**config.mk**
```make
export PLATFORM = asap7
export DESIGN_NAME = sonata_sw_debounce
export DESIGN_NICKNAME = d
export VERILOG_FILES = /design/src/rtl/sonata_sw_pkg.sv /design/src/rtl/sonata_debounce_chan.sv /design/src/rtl/sonata_sw_debounce.sv
export SDC_FILE = /design/constraint.sdc
export NUM_CORES = 1
export LEC_CHECK = 0
export BUFFER_PORTS_ARGS = -buffer_cell BUFx3_ASAP7_75t_R
export CORE_UTILIZATION = 35
export CORNER = TC
export CTS_BUF_LIST = BUFx8_ASAP7_75t_R
export CTS_CLUSTER_DIAMETER = 50
export DETAILED_ROUTE_END_ITERATION = 10
export PLACE_DENSITY = 0.54
export SLEW_MARGIN = 15
export SYNTH_ARGS = -nofsm -noshare
export SYNTH_HDL_FRONTEND = slang
export SYNTH_SLANG_ARGS = --single-unit
```
**constraint.sdc**
```tcl
# times in ps, capacitances in fF
create_clock -name clk_sys_i -period 2820 [get_ports clk_sys_i]
set_input_delay 564 -clock clk_sys_i [delete_from_list [all_inputs] [get_ports clk_sys_i]]
set_output_delay 564 -clock clk_sys_i [all_outputs]
set_load 10 [all_outputs]
```
**src/rtl/sonata_sw_pkg.sv**
```systemverilog
// Shared constants for the Sonata board switch conditioning path.
// Switch bit layout: nav joystick in the low bits, user DIP above it.
package sonata_sw_pkg;

    localparam int NavSwWidth = 5;
    localparam int UsrSwWidth = 8;
    localparam int SwWidth    = NavSwWidth + UsrSwWidth;

    localparam int DefaultCntWidth       = 20;
    localparam int DefaultDebounceCycles = 500000;

    localparam int NavUp    = 0;
    localparam int NavDown  = 1;
    localparam int NavLeft  = 2;
    localparam int NavRight = 3;
    localparam int NavPress = 4;
    localparam int UsrBase  = NavSwWidth;

    typedef logic [SwWidth-1:0] sw_vec_t;

endpackage

```
**src/rtl/sonata_debounce_chan.sv**
```systemverilog
// One switch bit: input register, 2-flop synchroniser, stability
// counter, accepted level and registered rise/fall pulses.
module sonata_debounce_chan #(
    parameter int CntWidth       = 20,
    parameter int DebounceCycles = 500000,
    parameter bit InvertIn       = 1'b1
) (
    input  logic clk,
    input  logic rst,
    input  logic raw,
    output logic level,
    output logic rise,
    output logic fall
);

    localparam logic [CntWidth-1:0] Last = CntWidth'(DebounceCycles - 1);

    // Flops keep pin polarity so they reset to the idle pin level;
    // inversion is applied after the synchroniser.
    logic [2:0]          pipe;
    logic                sync;
    logic [CntWidth-1:0] cnt;

    assign sync = pipe[2] ^ InvertIn;

    always_ff @(posedge clk or posedge rst) begin
        if (rst) begin
            pipe  <= {3{InvertIn}};
            cnt   <= '0;
            level <= 1'b0;
            rise  <= 1'b0;
            fall  <= 1'b0;
        end else begin
            pipe <= {pipe[1:0], raw};
            rise <= 1'b0;
            fall <= 1'b0;
            if (sync == level) begin
                cnt <= '0;
            end else if (cnt == Last) begin
                level <= sync;
                cnt   <= '0;
                rise  <= sync;
                fall  <= ~sync;
            end else begin
                cnt <= cnt + CntWidth'(1);
            end
        end
    end

endmodule

```
**src/rtl/sonata_sw_debounce.sv**
```systemverilog
// Board switch conditioning in front of GPI: per-bit debounce channels
// plus sticky change flags and a combined change request.
module sonata_sw_debounce
    import sonata_sw_pkg::*;
#(
    parameter int Width          = SwWidth,
    parameter int CntWidth       = DefaultCntWidth,
    parameter int DebounceCycles = DefaultDebounceCycles,
    parameter bit InvertIn       = 1'b1
) (
    input  logic             clk_sys_i,
    input  logic             rst_sys_i,
    input  logic [Width-1:0] sw_raw_i,
    output logic [Width-1:0] sw_o,
    output logic [Width-1:0] rise_o,
    output logic [Width-1:0] fall_o,
    output logic [Width-1:0] changed_o,
    input  logic [Width-1:0] changed_clr_i,
    output logic             any_changed_o
);

    if (DebounceCycles < 1 ||
        longint'(DebounceCycles) >= (longint'(1) << CntWidth)) begin : g_param_err
        $fatal(1, "DebounceCycles out of range for CntWidth");
    end

    for (genvar i = 0; i < Width; i++) begin : g_chan
        sonata_debounce_chan #(
            .CntWidth       (CntWidth),
            .DebounceCycles (DebounceCycles),
            .InvertIn       (InvertIn)
        ) u_chan (
            .clk   (clk_sys_i),
            .rst   (rst_sys_i),
            .raw   (sw_raw_i[i]),
            .level (sw_o[i]),
            .rise  (rise_o[i]),
            .fall  (fall_o[i])
        );
    end

    // A new edge beats a same-cycle clear so no event is lost.
    always_ff @(posedge clk_sys_i or posedge rst_sys_i) begin
        if (rst_sys_i) begin
            changed_o     <= '0;
            any_changed_o <= 1'b0;
        end else begin
            changed_o     <= (changed_o & ~changed_clr_i) | rise_o | fall_o;
            any_changed_o <= |changed_o;
        end
    end

endmodule

```
==> results of run 1 <==
power by group through the flow:
stage          registers, mW  clock network, mW  logic (mW)
2_1_floorplan         0.0928                  0      0.0120
3_3_place_gp          0.0929                  0      0.0140
3_5_place_dp          0.0929                  0      0.0141
4_1_cts               0.0909              0.124      0.0141
5_1_grt               0.0910              0.129      0.0152
6_report              0.0909              0.121      0.0140
layout make-up:
class                      count  area share
tie                          352      0.0530
multi-input combinational   1007       0.370
sequential                   352       0.459
clock buffer                  54      0.0325
timing repair buffer          83      0.0256
clock inverter                27     0.00492
tap                          248      0.0249
inverter                     195      0.0295
per-stage QoR:
step / area, µm² / std cells
after floorplan: 272 / 1993
after global placement: 280 / 2237
after detailed placement: 280 / 2237
after CTS: 290 / 2318
after global routing: 290 / 2318
final: 290 / 2318
sequential cells by signal, summed over array words and instances, names as in the netlist:
name and cells:
changed_o 13, g_chan.u_chan.fall 13, any_changed_o 1, g_chan.u_chan.rise 13, g_chan.u_chan.level 13, g_chan.u_chan.pipe 39
g_chan.u_chan.cnt 260
metal layers:
metal / vias up / global-route usage / wire length [µm]
M3: 552 / 0.131 / 2240
M4: 138 / 0.0130 / 241
M6: 0 / 0 / 0
M2: 9476 / 0.154 / 1830
M7: - / 0 / 0
M5: 0 / 0.0175 / 157
M1: 6143 / - / -
how the worst max path moves through the flow:
stage,endpoint,startpoint
3_5_place_dp,g_chan[11].u_chan.pipe[0],rst_sys_i
5_1_grt,g_chan[7].u_chan.pipe[0],rst_sys_i
4_1_cts,sw_o[3],g_chan[3].u_chan.level
2_1_floorplan,g_chan[0].u_chan.pipe[0],rst_sys_i
6_report,g_chan[11].u_chan.pipe[2],rst_sys_i
3_3_place_gp,g_chan[7].u_chan.pipe[0],rst_sys_i
kinds of logic after synthesis:
group / synth area share
AND/OR/NAND/NOR: 0.273
XOR/XNOR: 0.0401
other: 0.000171
AO/OA/AOI/OAI: 0.106
buffers and inverters: 0.0595
flip-flops: 0.521
cell usage in the layout (no fill, tap or decap), types with 2 or more instances in the layout:
master | synthesis | layout
TIEHIx1 | 1 | 352
OR2x2 | 45 | 45
AO31x2 | 10 | 10
AOI211x1 | 10 | 10
AND3x2 | 4 | 4
AND5x1 | 19 | 19
OA21x2 | 33 | 33
XNOR2x2 | 32 | 32
NAND2x1 | 83 | 83
OR3x1 | 118 | 118
AND2x2 | 45 | 45
DFFASRHQNx1 | 352 | 352
INVx2 | 0 | 6
INVx4 | 0 | 2
AOI21x1 | 21 | 21
AND3x1 | 150 | 150
XOR2x2 | 32 | 32
AND4x1 | 63 | 63
OA211x2 | 30 | 30
NOR2x1 | 45 | 45
OR5x1 | 31 | 31
AO21x1 | 17 | 17
NAND3x1 | 8 | 8
NOR3x1 | 32 | 32
OA31x2 | 9 | 9
INVx1 | 195 | 210
OAI21x1 | 86 | 86
BUFx8 | 0 | 54
BUFx3 | 11 | 81
OR4x1 | 80 | 80
INVx3 | 0 | 4
==> results.toml, run 1 <==
[synthesis]
synth_top_area_cell = "DFFASRHQNx1"
synth_area_um2 = 256
synth-main-ff-cell = "DFFASRHQNx1"
ys_warn_count = 1
synthTopCellsByCount = "DFFASRHQNx1 (352), INVx1 (195), AND3x1 (150), OR3x1 (118), OAI21x1 (86)"
synthArstFlopShare = 1.00
synth.most_common_cell = "DFFASRHQNx1"
synth_top_area_frac = 0.521
synthCells = 1642
synthTopCellsByArea = "DFFASRHQNx1 (52%), AND3x1 (5.1%), OR3x1 (4.0%)"
synth.distinct_cells = 33
yosysSeqAreaShare = 0.521
postSynthAreaPerCell_um2 = 0.156
synth-seq-cells = 352

[setup_path]
critical-path-max-stage-delay_ps = 80
path_cells = "BUFx3 > INVx4 > BUFx10 > BUFx6f"
crit_fanout = 147
path_class = "primary input to async pin"
cp.depth = 4
cp_slowest_cell = "BUFx10"
critPathTopFamily = "buffers and inverters"
required_ps = 2886
startpoint_type = "primary input"
r2r-start = "g_chan[4].u_chan.cnt[0]"
worst_ep_arrival_time_ps = 918
reg2reg_to = "g_chan[4].u_chan.cnt[17]"
reg2reg_depth = 4
path_buf_inv = 4
worstSetupEndpointType = "async pin"
r2r_slack_ps = 2488

[min_path]
min_path_cells = 1
hp-class = "flop to flop"
hp-start = "g_chan[7].u_chan.pipe[0]"
worstHoldEndpoint = "g_chan[7].u_chan.pipe[1]"

[sta]
setup_viol = 0
tightest_slew_ps = 310
rsz0062_at_grt = "no"
timing.final.ws_setup_ps = 1969
post-route-period-util = 0.302
maxSlewHeadroom = 0.0326
hold_violations = 0
final.setup.tns_ps = 0
slew_viol_final = 0
fin_skew_ps = 5.96
period_minus_slack_ps = 851
whs_ps = 43.8
fmax_ghz = 1.17

[clocking]
cts_max_level = 2
cts.sinks = 352
hold_buffers = 0
cts_setup_buffers = 0
clock_path_buffers = 3
cts-resized-gates = 0
cts_tree = "done"
clk_latency_ps = 87
cts_buffers = 46
cts_root_buf = "BUFx8"
cts.clk_slew.worst_paths_ps = 14

[detailed_routing]
routedWlPerCell_um = 1.93
wl_um = 4470
vias_per_cell = 7.04
dr_total_vias = 16300
drt_iter0_drc = 399
first_pass_iters = 7
ant_nets = 0
drc = 0

[run_status]
outcome = "finished clean"

[finish]
seqCellArea_um2 = 133
syn2layout_area_growth_pct = 13.4
drive_gt1_frac = 0.189
multiInputGateArea_um2 = 107
diodes = 0
final_util = 0.402
fillers = 3553
nNetsFinal = 2065

[power_and_ir_drop]
power_frac_comb = 0.062
clkPwrFrac = 0.534
p_leak_nw = 190
swShare = 0.293
internal_power_uw = 159
peakVddDrop_mv = 0.392
seq_power_share = 0.403
power_density_nw_per_um2 = 776
power.total_uw = 225
p_sw_uw = 66.0

[global_routing]
grtUsageTotal = 0.0643
grt_max_degree = 148
overflow = 0
grt_pass1_vias = 15200
grt_pass1_wl_um = 7380

[die]
dieWidth_um = 29.1
chipHeight_um = 29.1
core_um2 = 722
start_util = 0.355
ios = 81
rows = 99
die_area_um2 = 844

[placement]
gp_congestion = 0.554
dp_hpwl_um = 3060
pre_cts_ws_ps = 1925
io_buffers = 80

[job]
drv_cap = 0
No activity file was read; power rests on OpenSTA's default activity.
==> inputs of run 2 (changes only) <==
--- a/config.mk
+++ b/config.mk
@@ -5,13 +5,14 @@
 export SDC_FILE = /design/constraint.sdc
 export NUM_CORES = 1
 export LEC_CHECK = 0
+export ABC_AREA = 1
 export BUFFER_PORTS_ARGS = -buffer_cell BUFx3_ASAP7_75t_R
 export CORE_UTILIZATION = 35
 export CORNER = TC
 export CTS_BUF_LIST = BUFx8_ASAP7_75t_R
 export CTS_CLUSTER_DIAMETER = 50
 export DETAILED_ROUTE_END_ITERATION = 10
-export PLACE_DENSITY = 0.54
+export PLACE_DENSITY = 0.56
 export SLEW_MARGIN = 15
 export SYNTH_ARGS = -nofsm -noshare
 export SYNTH_HDL_FRONTEND = slang
==> constraint.sdc (replaced) <==
# times in ps, capacitances in fF
create_clock -name clk_sys_i -period 750 [get_ports clk_sys_i]
set_input_delay 150 -clock clk_sys_i [delete_from_list [all_inputs] [get_ports clk_sys_i]]
set_output_delay 150 -clock clk_sys_i [all_outputs]
set_load 10 [all_outputs]
==> run 2 against run 1 <==
Synthesized cell count increased by 31%; core utilization decreased by 0.56 points; clock-buffer cell count increased by 5; cell count increased by 25%.
==> results.toml, run 2 <==
[detailed_routing]
dr_total_vias = 18300
vias_per_cell = 6.35
wl_um = 5260
first_pass_iters = 3
wl_m4_um = 280
drt_iter0_drc = 340
ant_nets = 0
drc = 0
wl_m2_um = 2280
routedWlPerCell_um = 1.82
wl_m3_um = 2560

[synthesis]
synth_top_area_cell = "DFFASRHQNx1"
synth-main-ff-cell = "DFFASRHQNx1"
yosysSeqAreaShare = 0.445
ys_warn_count = 1
synthTopCellsByCount = "NOR2x1 (364), DFFASRHQNx1 (352), INVx1 (348), NAND2x1 (286), AND3x1 (131)"
synthArstFlopShare = 1.00
synthCells = 2159
postSynthAreaPerCell_um2 = 0.139
synth-seq-cells = 352
synth_top_area_frac = 0.445
synthTopCellsByArea = "DFFASRHQNx1 (44%), NOR2x1 (11%), NAND2x1 (8.3%)"
synth_area_um2 = 300
synth.distinct_cells = 33
synth.most_common_cell = "NOR2x1"

[sta]
period_minus_slack_ps = 377
maxSlewHeadroom = 0.128
rsz0062_at_grt = "no"
slew_viol_final = 0
fmax_ghz = 2.65
post-route-period-util = 0.503
fin_skew_ps = 6.74
final.setup.tns_ps = 0
hold_violations = 0
whs_ps = 43.6
tightest_slew_ps = 279
setup_viol = 0

[setup_path]
reg2reg_depth = 4
r2r-start = "g_chan[9].u_chan.pipe[2]"
worstSetupEndpointType = "output pin"
crit_path_end = "changed_o[0]"
startpoint_type = "flop"
critical-path-max-stage-delay_ps = 86
r2r_slack_ps = 475
path_cells = "INVx1 > BUFx3"
worst_ep_arrival_time_ps = 227
required_ps = 600
path_class = "flop to output pin"
reg2reg_to = "g_chan[9].u_chan.cnt[13]"
cp_slowest_cell = "DFFASRHQNx1"
crit_start = "changed_o[0]"
crit_fanout = 3

[global_routing]
grtUsageTotal = 0.0657
grt_pass1_vias = 17600
overflow = 0
grt_pass1_wl_um = 8610
grt_max_degree = 135

[finish]
diodes = 0
final_common_cell = "NOR2x1"
drive_gt1_frac = 0.136
mostFrequentLayoutCells = "NOR2x1 (364), INVx1 (361), DFFASRHQNx1 (352), TIEHIx1 (352), NAND2x1 (286)"
syn2layout_area_growth_pct = 12.7
reg.largest.list = "g_chan.u_chan.cnt (260), g_chan.u_chan.pipe (39)"
fillers = 4276
nNetsFinal = 2618
largest_register_ffs = 260
top_register = "g_chan.u_chan.cnt"
final_cell_count_no_fill = 2890
final_util = 0.397

[job]
drv_cap = 0

[die]
ios = 81
dieWidth_um = 31.3
core_um2 = 852
chipHeight_um = 31.3
start_util = 0.352
die_area_um2 = 978
rows = 108

[clocking]
cts.clk_slew.worst_paths_ps = 14
clk_latency_ps = 88
cts_buffers = 47
clock_path_buffers = 3
hold_buffers = 0
cts_setup_buffers = 0
cts_tree = "done"
cts.sinks = 352
cts_max_level = 2
cts_root_buf = "BUFx8"
cts-resized-gates = 0

[placement]
io_buffers = 80
dp_hpwl_um = 3840
gp_congestion = 0.545
placedCellCount = 2812

[min_path]
hp-class = "flop to flop"

[power_and_ir_drop]
power.total_uw = 870
power_density_nw_per_um2 = 2570
p_leak_nw = 216
peakVddDrop_mv = 1.06

[run_status]
outcome = "finished clean"
-- run 2: cell count changes in the layout (fill, tap and decap cells not counted), moves of 35 or more --
cell,previous run,this run
OR2x2,45,1
NAND3x1,8,96
OR4x1,80,4
NOR2x1,45,364
OR3x1,118,19
INVx1,210,361
AOI21x1,21,88
NAND2x1,83,286
AND4x1,63,28
-- run 2: stage by stage --
step                area, µm²  setup WS (ps)
finish                    338            373
CTS                       338            362
detailed placement        327            393
floorplan                 315            129
global placement          327            381
global route              338            358
-- run 2: worst min path at each step --
stage / from / end / cells after the start
after floorplan: g_chan[0].u_chan.pipe[0] / g_chan[0].u_chan.pipe[1] / 1
after global placement: g_chan[10].u_chan.pipe[1] / g_chan[10].u_chan.pipe[2] / 1
after global routing: g_chan[10].u_chan.pipe[1] / g_chan[10].u_chan.pipe[2] / 1
after CTS: g_chan[3].u_chan.pipe[1] / g_chan[3].u_chan.pipe[2] / 1
final: g_chan[3].u_chan.pipe[1] / g_chan[3].u_chan.pipe[2] / 1
after detailed placement: g_chan[1].u_chan.pipe[1] / g_chan[1].u_chan.pipe[2] / 1
-- run 2: final cells by class --
class                   count  area [µm²]  share of cell area
multi-input cells        1389         146               0.432
inverters                 365        16.4              0.0486
flip-flops and latches    352         133               0.395
tie cells                 352        15.4              0.0455
clock buffers              59        10.3              0.0305
clock inverters            19        1.01             0.00298
well taps                 271        7.90              0.0234
repair buffers             83        7.49              0.0222
-- run 2: cell families (layout without fill, tap and decap cells) --
family / after synthesis / after routing / synth area share
other: 1 / 352 / 0.000146
and+or+nand+nor: 1093 / 1093 / 0.371
xor gates and xnor gates: 44 / 44 / 0.0235
buffers and inverters: 417 / 526 / 0.0678
AOI/OAI and AO/OA: 252 / 252 / 0.0929
DFF: 352 / 352 / 0.445
-- run 2: per-layer routing --
metal,global-route usage,up-vias,share of wire
M1,-,7213,-
M2,0.162,10500,0.43
M3,0.131,512,0.49
M4,0.0145,116,0.053
M5,0.0136,0,0.026
M6,0,0,0
M7,0,-,0
-- run 2: power breakdown --
| part | internal [mW] | switching, mW | total [mW] |
|---|---|---|---|
| logic | 0.0127 | 0.0436 | 0.0565 |
| clock network | 0.270 | 0.204 | 0.474 |
| registers | 0.331 | 0.00806 | 0.339 |
-- run 2: worst max-delay path, delay by kind of cell (launching register included) --
| family | cells | cell delay, ps |
|---|---|---|
| flip-flops | 1 | 86 |
| buffers and inverters | 2 | 53 |
